[src/rtl/keypad_scanner.sv]
// 4x4 matrix keypad scanner: walks active-low rows, debounces a single pressed key,
// latches its code onto A..D and holds E while the key stays down.
module keypad_scanner #(
  parameter int SCAN_DIV     = 10000,
  parameter int DEBOUNCE_CNT = 10
) (
  input  logic       CLK,
  input  logic       RESET,
  input  logic [3:0] COL,
  output logic [3:0] ROW,
  output logic       A,
  output logic       B,
  output logic       C,
  output logic       D,
  output logic       E,
  output logic       KEY_STROBE,
  output logic [1:0] DBG_STATE
);

  // Handshake: none. E is a level "key available" flag; KEY_STROBE is a
  // single-cycle pulse on the cycle E rises; A..D are valid whenever E is high
  // and keep the last code after E falls.

  typedef enum logic [1:0] {
    SCAN     = 2'd0,
    DEBOUNCE = 2'd1,
    HELD     = 2'd2,
    RELEASE  = 2'd3
  } state_t;

  localparam logic [15:0] TICK_LAST = 16'(SCAN_DIV - 1);
  localparam logic [7:0]  DB_MAX    = 8'(DEBOUNCE_CNT);

  state_t      state_q;
  logic [3:0]  col_meta_q;
  logic [3:0]  col_sync_q;
  logic [15:0] tick_cnt_q;
  logic [1:0]  row_q;
  logic [1:0]  key_col_q;
  logic [7:0]  db_cnt_q;
  logic [3:0]  code_q;
  logic        e_q;
  logic        strobe_q;

  logic        tick;
  logic        single_low;
  logic [1:0]  low_idx;

  assign tick = (tick_cnt_q == TICK_LAST);

  always_comb begin
    single_low = 1'b0;
    low_idx    = 2'd0;
    case (col_sync_q)
      4'b1110: begin single_low = 1'b1; low_idx = 2'd0; end
      4'b1101: begin single_low = 1'b1; low_idx = 2'd1; end
      4'b1011: begin single_low = 1'b1; low_idx = 2'd2; end
      4'b0111: begin single_low = 1'b1; low_idx = 2'd3; end
      default: begin single_low = 1'b0; low_idx = 2'd0; end
    endcase
  end

  // Idle value of the column lines is all-ones (pulled up), so the synchronizer resets high.
  always_ff @(posedge CLK or negedge RESET) begin
    if (!RESET) begin
      col_meta_q <= 4'hF;
      col_sync_q <= 4'hF;
      tick_cnt_q <= 16'd0;
    end else begin
      col_meta_q <= COL;
      col_sync_q <= col_meta_q;
      tick_cnt_q <= tick ? 16'd0 : tick_cnt_q + 16'd1;
    end
  end

  always_ff @(posedge CLK or negedge RESET) begin
    if (!RESET) begin
      state_q   <= SCAN;
      row_q     <= 2'd0;
      key_col_q <= 2'd0;
      db_cnt_q  <= 8'd0;
      code_q    <= 4'd0;
      e_q       <= 1'b0;
      strobe_q  <= 1'b0;
    end else begin
      strobe_q <= 1'b0;
      if (tick) begin
        case (state_q)
          SCAN: begin
            if (single_low) begin
              key_col_q <= low_idx;
              db_cnt_q  <= 8'd0;
              state_q   <= DEBOUNCE;
            end else begin
              row_q <= row_q + 2'd1;
            end
          end
          DEBOUNCE: begin
            if (single_low && (low_idx == key_col_q)) begin
              // Counter stops at DB_MAX; it is cleared again on the next entry.
              if (db_cnt_q >= DB_MAX - 8'd1) begin
                db_cnt_q <= DB_MAX;
                code_q   <= {row_q, key_col_q};
                e_q      <= 1'b1;
                strobe_q <= 1'b1;
                state_q  <= HELD;
              end else begin
                db_cnt_q <= db_cnt_q + 8'd1;
              end
            end else begin
              state_q <= SCAN;
              row_q   <= row_q + 2'd1;
            end
          end
          HELD: begin
            if (col_sync_q == 4'hF) begin
              db_cnt_q <= 8'd0;
              state_q  <= RELEASE;
            end
          end
          RELEASE: begin
            if (col_sync_q == 4'hF) begin
              if (db_cnt_q >= DB_MAX - 8'd1) begin
                db_cnt_q <= DB_MAX;
                e_q      <= 1'b0;
                state_q  <= SCAN;
                row_q    <= row_q + 2'd1;
              end else begin
                db_cnt_q <= db_cnt_q + 8'd1;
              end
            end else begin
              state_q <= HELD;
            end
          end
          default: state_q <= SCAN;
        endcase
      end
    end
  end

  assign ROW        = ~(4'b0001 << row_q);
  assign {D, C, B, A} = code_q;
  assign E          = e_q;
  assign KEY_STROBE = strobe_q;
  assign DBG_STATE  = state_q;

endmodule
[config.mk]
export PLATFORM = ihp-sg13g2
export DESIGN_NAME = keypad_scanner
export DESIGN_NICKNAME = d
export VERILOG_FILES = /design/src/rtl/keypad_scanner.sv
export SDC_FILE = /design/constraint.sdc
export NUM_CORES = 1
export LEC_CHECK = 0
export BUFFER_PORTS_ARGS = -buffer_cell sg13g2_buf_2
export CAP_MARGIN = 25
export CORE_MARGIN = 20
export CORE_UTILIZATION = 62
export CTS_CLUSTER_DIAMETER = 50
export CTS_CLUSTER_SIZE = 7
export DETAILED_ROUTE_END_ITERATION = 7
export GPL_TIMING_DRIVEN = 0
export PLACE_DENSITY_LB_ADDON = 0.12
export SLEW_MARGIN = 20
export SYNTH_ARGS = -nofsm -noshare
export SYNTH_HDL_FRONTEND = slang
export SYNTH_SLANG_ARGS = --single-unit
[constraint.sdc]
create_clock -name CLK -period 2.04 [get_ports CLK]
set_input_delay 0.102 -clock CLK [delete_from_list [all_inputs] [get_ports CLK]]
set_output_delay 0.102 -clock CLK [all_outputs]
set_load 0.005 [all_outputs]
==> results.sh, run 1 <==
export IMPL_yosys_area_top_type="dfrbpq_1"
export IMPL_taps=0
export IMPL_crit_path_top_delay_cell="a221oi_1"
export IMPL_grt_pass1_vias=1405
export IMPL_crit_top_cell="o21ai_1"
export IMPL_ys_seq_area_share_pct=56.3
export IMPL_wire_per_inst_um=20.9
export IMPL_setup_worst_path_start="col_sync_q[3]"
export IMPL_clkPwrFrac_pct=22.4
export IMPL_setup_viol_count_final=0
export IMPL_top_level_ports=18
export IMPL_min_path_type="flop to flop"
export IMPL_nets=235
export IMPL_cp_max_fo=8
export IMPL_reg2reg_slack_ns=0.41
export IMPL_die_area_um2=13200
export IMPL_cp_depth=8
export IMPL_drive_above_1_share_pct=14.5
export IMPL_die_y_um=115
export IMPL_rsz0062_at_grt="no"
export IMPL_yosysMostFrequentCell="dfrbpq_1"
export IMPL_cts_path_max_buffers=2
export IMPL_die_x_um=115
export IMPL_drv_slew=0
export IMPL_fin_total_pwr_mw=1.42
export IMPL_grt_use_total_pct=5.55
export IMPL_yosys_warnings=1
export IMPL_tightest_slew_ns=0.386
export IMPL_antenna_found_initial=0
export IMPL_viasPerCell=6.17
export IMPL_max_freq_ghz=0.615
export IMPL_clkLatencyLatePin_ns=0.22
export IMPL_ys_ff_latch=40
export IMPL_syn_area_um2=3480
export IMPL_pwr_share_seq_pct=74.5
export IMPL_drt_antenna_violating_nets=0
export IMPL_combPwrFrac_pct=3.0
export IMPL_initial_core_util_pct=65.1
export IMPL_crit_arrival_ns=1.72
export IMPL_worstSetupPathType="flop to flop"
export IMPL_core_area_um2=5340
export IMPL_slowest_delay_ns=0.35
export IMPL_dp_hpwl_um=3580
export IMPL_cts_sinks=40
export IMPL_cts_root_buf="buf_4"
export IMPL_status="completed"
export IMPL_path_buf_inv=2
export IMPL_seq_area_um2=1960
export IMPL_syn_num_nets=191
export IMPL_synth_common_cells="dfrbpq_1, nand2_1"
export IMPL_place_congestion=0.500
export IMPL_r2r_cells=8
export IMPL_r2r_start="col_sync_q[3]"
export IMPL_multiInputGateArea_um2=1360
export IMPL_reg2reg_to="db_cnt_q[0]"
export IMPL_p_per_area_nw_per_um2=362
export IMPL_syn_inst=185
export IMPL_drt_iter0_markers=54
export IMPL_leakagePower_nw=113
export IMPL_path_cells="buf_8 > buf_1 > nand2b_1 > o21ai_1 > a221oi_1 > o21ai_1 > o21ai_1 > mux2_1"
export IMPL_cts_made_buffers=9
export IMPL_yosysUniqueCellTypes=30
export IMPL_cts_tree="built"
export IMPL_finalCritPeriodShare_pct=79.7
export IMPL_hold_path_depth=0
export IMPL_drc_errors=0
export IMPL_htreeDepth=3
export IMPL_intPower_mw=1.23
export IMPL_clkSlewWorstSetupHoldPaths_ns=0.04
export IMPL_maxSlewHeadroom_pct=84.6
export IMPL_antenna_cells=0
export IMPL_wirelength_um=4740
export IMPL_p_sw_share_pct=12.8
export IMPL_cp_endpoint="db_cnt_q[0]"
export IMPL_netlist_area_leader_share_pct=56.3
export IMPL_startpoint_type="flop"
export IMPL_synthTopCellsByArea="dfrbpq_1, xnor2_1, o21ai_1"
export IMPL_synth_flop_cell="dfrbpq_1"
export IMPL_nFillCells=234
export IMPL_overflow=0
export IMPL_worstPathRequired_ns=2.14
export IMPL_syn_area_per_cell_um2=18.8
export IMPL_grt_max_degree=9
export IMPL_drv_cap=0
export IMPL_peakVddDrop_mv=2.97
export IMPL_clock_skew_ns=0.00431
export IMPL_placementRows=19
export IMPL_numPortBuffers=17
export IMPL_critPathTopFamily="compound AO/OA/AOI/OAI gates"
export IMPL_layout_min_cycle_time_ns=1.63
export IMPL_areaGrowthSynthToFinish_pct=12.6
export IMPL_grt_pass1_wl_um=7910
export IMPL_power_switching_mw=0.181
export IMPL_num_vias=1400
export IMPL_dr_pass1_iters=4
export IMPL_hold_violations=0
export IMPL_cp_end_kind="flop"
export IMPL_post_cts_resized=0
export IMPL_drv_fanout=0
export IMPL_setup_tns_ns=0
## layout by cell type (no fill, tap or decap), types with 5 or more instances in the layout
master,instances
mux2_1,5
and3_1,6
nand3_1,7
dfrbpq_1,40
buf_2,18
o21ai_1,13
nand2_1,16
nor3_1,8
buf_1,13
xor2_1,7
nand2b_1,5
nor2_1,13
buf_4,11
inv_1,13
xnor2_1,13
## how the worst min path moves through the flow
| stage | from | end | slack (ns) |
|---|---|---|---|
| global placement | col_meta_q[1] | col_sync_q[1] | 0.18 |
| CTS | col_meta_q[1] | col_sync_q[1] | 0.20 |
| floorplan | COL[0] | col_meta_q[0] | 0.15 |
| finish | col_meta_q[2] | col_sync_q[2] | 0.19 |
| detailed placement | col_meta_q[1] | col_sync_q[1] | 0.18 |
| global route | col_meta_q[2] | col_sync_q[2] | 0.20 |
## area by class of cell
type / count / area share [%]
inverter: 13 / 1.81
clock buffer: 9 / 3.34
sequential: 40 / 50.0
multi-input combinational: 126 / 34.6
timing repair buffer: 33 / 7.83
buffer: 6 / 2.36
## through the flow
step | utilization [%] | worst slack (ns) | cell area (um2) | hold slack [ns] | instances
2_1_floorplan | - | 0.751 | 3480 | 0.153 | 185
3_3_place_gp | 68.0 | 0.660 | 3630 | 0.184 | 202
3_5_place_dp | 69.6 | 0.416 | 3720 | 0.184 | 214
4_1_cts | 73.3 | 0.397 | 3920 | 0.195 | 227
5_1_grt | 73.3 | 0.276 | 3920 | 0.198 | 227
6_report | 73.3 | 0.415 | 3920 | 0.195 | 227
## routing by layer
layer	global-route usage (%)	wire, um	vias to the layer above
Metal5	0	0	-
Metal4	0	139	0
Metal3	8.54	2000	33
Metal2	14.4	2610	616
Metal1	-	-	751
## timing repair
| item | CTS | global route |
|---|---|---|
| hold buffers | 4 | 0 |
| endpoints found under the hold margin | 4 | 0 |
| setup buffers | 0 | 0 |
| setup endpoints to repair | 0 | 0 |
## cells by family after synthesis
family	count (synthesis)	synth area share (%)
xor+xnor	20	8.35
flops	40	56.3
buf+inv	19	4.69
compound gates	25	7.35
simple gates	76	20.7
mux	5	2.61
## state kept, by name, summed over array words and instances, names as in the netlist
signal      cells
db_cnt_q        4
DBG_STATE       2
code_q          4
tick_cnt_q     16
row_q           2
key_col_q       2
col_sync_q      4
col_meta_q      4
E               1
KEY_STROBE      1
## power groups by stage
stage	Combinational (mW)	Clock [mW]	Sequential [mW]
6_report	0.0430	0.317	1.06
5_1_grt	0.0471	0.357	1.05
4_1_cts	0.0431	0.330	1.06
3_5_place_dp	0.0383	0	1.07
3_3_place_gp	0.0331	0	1.07
2_1_floorplan	0.0195	0	1.07
## worst register-to-register path: cells and delay by family (launching register included)
family	cells	stage delay, ns
AOI/OAI and AO/OA	4	0.85
buffers and inverters	2	0.23
DFF	1	0.19
muxes	1	0.13
and+or+nand+nor	1	0.11
Note: power is estimated with default switching activity, not from simulation.
==> inputs of run 2 (changes only) <==
--- a/config.mk
+++ b/config.mk
@@ -8,7 +8,7 @@
 export BUFFER_PORTS_ARGS = -buffer_cell sg13g2_buf_2
 export CAP_MARGIN = 25
 export CORE_MARGIN = 20
-export CORE_UTILIZATION = 62
+export CORE_UTILIZATION = 52
 export CTS_CLUSTER_DIAMETER = 50
 export CTS_CLUSTER_SIZE = 7
 export DETAILED_ROUTE_END_ITERATION = 7
==> constraint.sdc (replaced) <==
create_clock -name CLK -period 1.45 [get_ports CLK]
set_input_delay 0.0725 -clock CLK [delete_from_list [all_inputs] [get_ports CLK]]
set_output_delay 0.0725 -clock CLK [all_outputs]
set_load 0.005 [all_outputs]
==> run 2 against run 1 <==
Combinational power rose by 80%. Flip-flop and latch count is the same. Fmax rose by 16%. Sequential share of layout area shrank 2.6 points. Register-to-register slack worse by 0.37 ns. Clock skew rose by 0.0011 ns. Final cell count increased by 7.0%. Final area rose by 5.7%. Hold slack worse by 0.0026 ns. Clock-buffer cell count unchanged. Highest routed layer is now Metal5.
==> results.sh, run 2 (synthesis gave the netlist of run 1 again) <==
export IMPL_clkLatencyLatePin_ns=0.22
export IMPL_num_vias=1468
export IMPL_p_per_area_nw_per_um2=490
export IMPL_worstSetupPathType="flop to flop"
export IMPL_wire_per_inst_um=22.5
export IMPL_largest_register="tick_cnt_q"
export IMPL_grt_pass1_wl_um=8480
export IMPL_fin_total_pwr_mw=2.03
export IMPL_status="completed"
export IMPL_cts_tree="built"
export IMPL_nets=251
export IMPL_top_level_ports=18
export IMPL_taps=0
export IMPL_die_y_um=122
export IMPL_antenna_cells=0
export IMPL_p_sw_share_pct=13.6
export IMPL_pwr_share_seq_pct=73.3
export IMPL_slowest_delay_ns=0.18
export IMPL_final_common_cell="dfrbpq_1"
export IMPL_worstPathRequired_ns=1.56
export IMPL_drt_antenna_violating_nets=0
export IMPL_clock_skew_ns=0.00540
export IMPL_htreeDepth=3
export IMPL_place_congestion=0.499
export IMPL_die_area_um2=14800
export IMPL_drc_errors=0
export IMPL_rsz0062_at_grt="yes"
export IMPL_placementRows=20
export IMPL_dp_hpwl_um=3830
export IMPL_path_buf_inv=4
export IMPL_maxSlewHeadroom_pct=91.0
export IMPL_wl_metal3_um=2110
export IMPL_cp_depth=10
export IMPL_placed_area_um2=3720
export IMPL_tightest_slew_ns=0.227
export IMPL_min_path_type="flop to flop"
export IMPL_areaGrowthSynthToFinish_pct=19.0
export IMPL_numPortBuffers=17
export IMPL_cts_made_buffers=9
export IMPL_multiInputGateArea_um2=1370
export IMPL_hold_violations=0
export IMPL_final_cell_mix="dfrbpq_1, buf_2, buf_1, nand2_1"
export IMPL_seq_area_um2=1970
export IMPL_startpoint_type="flop"
export IMPL_viasPerCell=6.04
export IMPL_overflow=0
export IMPL_drt_iter0_markers=101
export IMPL_antenna_found_initial=0
export IMPL_fin_area_um2=4140
export IMPL_clkSlewWorstSetupHoldPaths_ns=0.04
export IMPL_combPwrFrac_pct=3.8
export IMPL_wirelength_um=5470
export IMPL_cp_max_fo=8
export IMPL_drive_above_1_share_pct=19.3
export IMPL_grt_use_total_pct=5.24
export IMPL_dr_pass1_iters=6
export IMPL_critPathTopFamily="compound AO/OA/AOI/OAI gates"
export IMPL_largest_reg_flops=16
export IMPL_finalCritPeriodShare_pct=96.8
export IMPL_cts_root_buf="buf_4"
export IMPL_power_switching_mw=0.276
export IMPL_grt_pass1_vias=1391
export IMPL_r2r_cells=10
export IMPL_setup_viol_count_final=0
export IMPL_initial_core_util_pct=56.4
export IMPL_intPower_mw=1.75
export IMPL_crit_path_top_delay_cell="dfrbpq_1"
export IMPL_crit_arrival_ns=1.51
export IMPL_final_core_util_pct=67.1
export IMPL_layout_min_cycle_time_ns=1.40
export IMPL_clkPwrFrac_pct=22.9
export IMPL_core_area_um2=6170
export IMPL_drv_fanout=0
export IMPL_wl_metal2_um=2940
export IMPL_max_freq_ghz=0.712
export IMPL_die_x_um=122
export IMPL_top_layer_used="Metal5"
export IMPL_cts_sinks=40
export IMPL_nFillCells=291
export IMPL_drv_slew=0
export IMPL_peakVddDrop_mv=4.46
export IMPL_leakagePower_nw=153
export IMPL_cp_end_kind="flop"
export IMPL_hold_path_depth=0
export IMPL_metal4WireLength_um=383
export IMPL_drv_cap=0
export IMPL_grt_max_degree=9
export IMPL_cts_path_max_buffers=2
export IMPL_path_cells="buf_8 > buf_16 > nand2b_1 > o21ai_1 > a221oi_1 > buf_2 > o21ai_1 > buf_2 > and4_1 > a21o_1"
## run 2: cell types whose count changed in the layout (fill, tap and decap cells not counted), sizes merged
cell	previous run	this run
buf	44	60
## run 2: layout make-up
cell class	count	share of cell area (%)
sequential	40	47.5
inverter	13	1.71
buffer	6	2.24
multi-input combinational	126	33.1
clock buffer	9	3.16
timing repair buffer	49	12.3
## run 2: layer usage
layer / track usage [%] / up-vias
Metal1: - / 783
Metal2: 14.4 / 624
Metal3: 7.33 / 59
Metal4: 0.0976 / 2
Metal5: 0 / -
## run 2: what timing repair did
| action | 4_1_cts | 5_1_grt |
|---|---|---|
| pin swaps | 3 | 9 |
| endpoints found under the setup margin | 12 | 12 |
| resized for setup | 1 | 15 |
| setup buffers | 6 | 10 |
| hold buffers | 4 | 0 |
| hold endpoints to repair | 4 | 0 |
## run 2: power groups by stage
stage / Clock, mW / Combinational, mW / Sequential (mW)
after floorplan: 0 / 0.0274 / 1.50
after global placement: 0 / 0.0468 / 1.50
after detailed placement: 0 / 0.0552 / 1.50
after CTS: 0.481 / 0.0634 / 1.48
after global routing: 0.521 / 0.0828 / 1.48
final: 0.464 / 0.0775 / 1.49
## run 2: worst paths after layout
path | start | to | slack (ns)
worst max-delay path | col_sync_q[3] | db_cnt_q[1] | 0.05
min in group asynchronous | RESET | tick_cnt_q[8] | 0.20
max in group asynchronous | RESET | tick_cnt_q[11] | 0.96
worst min-delay path | col_meta_q[0] | col_sync_q[0] | 0.19
worst max register to register | col_sync_q[3] | db_cnt_q[1] | 0.05
worst min register to register | col_meta_q[0] | col_sync_q[0] | 0.19
## run 2: metrics by stage
step / hold WS, ns / setup slack [ns] / cells / setup TNS, ns
after CTS: 0.192 / 0.00556 / 233 / 0
after global placement: 0.180 / 0.0633 / 202 / 0
final: 0.192 / 0.0461 / 243 / 0
after global routing: 0.196 / -0.0215 / 243 / -0.0462
after floorplan: 0.123 / 0.161 / 185 / 0
after detailed placement: 0.182 / -0.164 / 214 / -1.06
==> inputs of run 3 (changes only) <==
--- a/config.mk
+++ b/config.mk
@@ -8,7 +8,7 @@
 export BUFFER_PORTS_ARGS = -buffer_cell sg13g2_buf_2
 export CAP_MARGIN = 25
 export CORE_MARGIN = 20
-export CORE_UTILIZATION = 52
+export CORE_UTILIZATION = 57
 export CTS_CLUSTER_DIAMETER = 50
 export CTS_CLUSTER_SIZE = 7
 export DETAILED_ROUTE_END_ITERATION = 7
==> constraint.sdc (replaced) <==
create_clock -name CLK -period 1.5 [get_ports CLK]
set_input_delay 0.075 -clock CLK [delete_from_list [all_inputs] [get_ports CLK]]
set_output_delay 0.075 -clock CLK [all_outputs]
set_load 0.005 [all_outputs]
==> run 3 against run 2 <==
Die area down 5.9%. Register-to-register slack better by 0.04 ns. Flip-flop and latch count unchanged. Total power down 4.2%. Global-route usage up 0.27 points. Worst setup slack better by 0.038 ns. Fmax down 0.81%. Wire length down 2.7%. Combinational power down 18%. Highest routed layer is now Metal4.
==> results.sh, run 3 (synthesis gave the netlist of run 1 again) <==
export IMPL_maxSlewHeadroom_pct=90.9
export IMPL_r2r_cells=11
export IMPL_htreeDepth=3
export IMPL_fin_ws_ns=0.0846
export IMPL_dp_hpwl_um=3790
export IMPL_leakagePower_nw=124
export IMPL_antenna_cells=0
export IMPL_status="completed"
export IMPL_setup_worst_path_start="col_sync_q[2]"
export IMPL_die_area_um2=14000
export IMPL_post_place_ws_ns=-0.0831
export IMPL_worstSetupPathType="flop to flop"
export IMPL_nFillCells=253
export IMPL_antenna_found_initial=0
export IMPL_placed_area_um2=3720
export IMPL_cp_end_kind="flop"
export IMPL_clkPwrFrac_pct=22.9
export IMPL_reg2reg_slack_ns=0.08
export IMPL_wirelength_um=5320
export IMPL_drc_errors=0
export IMPL_grt_pass1_vias=1398
export IMPL_taps=0
export IMPL_cp_max_fo=8
export IMPL_layout_min_cycle_time_ns=1.42
export IMPL_drt_antenna_violating_nets=0
export IMPL_metal4WireLength_um=215
export IMPL_worstPathRequired_ns=1.61
export IMPL_num_vias=1448
export IMPL_max_freq_ghz=0.707
export IMPL_overflow=0
export IMPL_wire_per_inst_um=22.8
export IMPL_dr_pass1_iters=4
export IMPL_fin_total_pwr_mw=1.94
export IMPL_finalCritPeriodShare_pct=94.4
export IMPL_largest_reg_flops=16
export IMPL_nets=241
export IMPL_die_x_um=118
export IMPL_core_area_um2=5580
export IMPL_setup_viol_count_final=0
export IMPL_min_path_type="primary input to asynchronous set/reset pin"
export IMPL_drv_slew=0
export IMPL_placementRows=19
export IMPL_multiInputGateArea_um2=1360
export IMPL_numPortBuffers=17
export IMPL_cts_tree="built"
export IMPL_hold_violations=0
export IMPL_clock_skew_ns=0.00557
export IMPL_seq_area_um2=1960
export IMPL_areaGrowthSynthToFinish_pct=14.2
export IMPL_cts_sinks=40
export IMPL_startpoint_type="flop"
export IMPL_peakVddDrop_mv=7.18
export IMPL_final_cell_mix="dfrbpq_1, buf_2, nand2_1, buf_1"
export IMPL_grt_max_degree=9
export IMPL_grt_use_total_pct=5.52
export IMPL_p_sw_share_pct=13.5
export IMPL_fin_area_um2=3970
export IMPL_cts_path_max_buffers=2
export IMPL_top_layer_used="Metal4"
export IMPL_whs_ns=0.189
export IMPL_wl_metal2_um=3050
export IMPL_place_congestion=0.497
export IMPL_reg2reg_to="db_cnt_q[1]"
export IMPL_drive_above_1_share_pct=17.2
export IMPL_top_level_ports=18
export IMPL_drt_iter0_markers=77
export IMPL_tightest_slew_ns=0.227
export IMPL_finalNonFillerCells=233
export IMPL_clkSlewWorstSetupHoldPaths_ns=0.04
export IMPL_r2r_start="col_sync_q[2]"
export IMPL_cts_root_buf="buf_4"
export IMPL_cts_made_buffers=9
export IMPL_final_common_cell="dfrbpq_1"
export IMPL_die_y_um=118
export IMPL_wl_metal3_um=2060
export IMPL_intPower_mw=1.68
export IMPL_viasPerCell=6.21
export IMPL_combPwrFrac_pct=3.3
export IMPL_power_switching_mw=0.262
export IMPL_largest_register="tick_cnt_q"
export IMPL_drv_cap=0
export IMPL_crit_arrival_ns=1.53
export IMPL_drv_fanout=0
export IMPL_dpl_cell_count=214
export IMPL_initial_core_util_pct=62.3
export IMPL_pwr_share_seq_pct=73.8
export IMPL_p_per_area_nw_per_um2=489
export IMPL_grt_pass1_wl_um=8550
export IMPL_clkLatencyLatePin_ns=0.22
run 3: cell count changes in the layout (fill, tap and decap cells not counted):
| cell | previous run | this run |
|---|---|---|
| buf_1 | 21 | 14 |
| dfrbpq_1 | 37 | 40 |
| dfrbpq_2 | 3 | 0 |
| buf_8 | 4 | 2 |
| nor3_1 | 6 | 8 |
| nor3_2 | 2 | 0 |
| buf_16 | 1 | 0 |
| buf_2 | 22 | 23 |
| buf_4 | 12 | 11 |
| nand2_1 | 16 | 15 |
| nand2_2 | 0 | 1 |
run 3: repair_timing:
action | CTS | global route
resized for setup | 0 | 5
pin swaps | 3 | 3
endpoints found under the hold margin | 4 | 0
setup endpoints to repair | 10 | 12
hold buffers | 4 | 0
setup buffers | 5 | 1
run 3: cell type report:
cell class | count | area share [%]
Sequential cell | 40 | 49.3
Multi-Input combinational cell | 126 | 34.2
Timing Repair Buffer | 39 | 9.04
Clock buffer | 9 | 3.29
Buffer | 6 | 2.33
Inverter | 13 | 1.78
run 3: worst max-delay path by stage:
stage,to
after floorplan,tick_cnt_q[15]
after global placement,db_cnt_q[0]
after detailed placement,db_cnt_q[0]
after CTS,tick_cnt_q[15]
after global routing,key_col_q[0]
final,db_cnt_q[1]
run 3: critical path, cell delays in order, from the launching register on:
cell      delay [ns]
dfrbpq_1        0.18
buf_4           0.09
buf_2           0.12
nand2_1         0.09
nor3_1          0.11
a221oi_1        0.12
buf_2           0.11
buf_1           0.08
buf_1           0.09
nor3_1          0.11
o21ai_1         0.09
a21o_1          0.12
run 3: power groups by stage:
stage	Clock [mW]	Combinational, mW	Sequential (mW)
2_1_floorplan	0	0.0265	1.45
3_3_place_gp	0	0.0453	1.45
3_5_place_dp	0	0.0531	1.45
4_1_cts	0.458	0.0611	1.43
5_1_grt	0.487	0.0683	1.43
6_report	0.445	0.0634	1.43
run 3: metrics by stage:
step	TNS, ns	util, %
after detailed placement	-0.306	66.6
after global placement	0	65.0
final	0	71.2
after CTS	0	70.8
after global routing	-0.00172	71.2
after floorplan	0	-
run 3: metal layers:
metal,up-vias,GRT usage (%)
Metal5,-,0
Metal4,0,0.137
Metal3,48,7.68
Metal2,641,15.3
Metal1,759,-
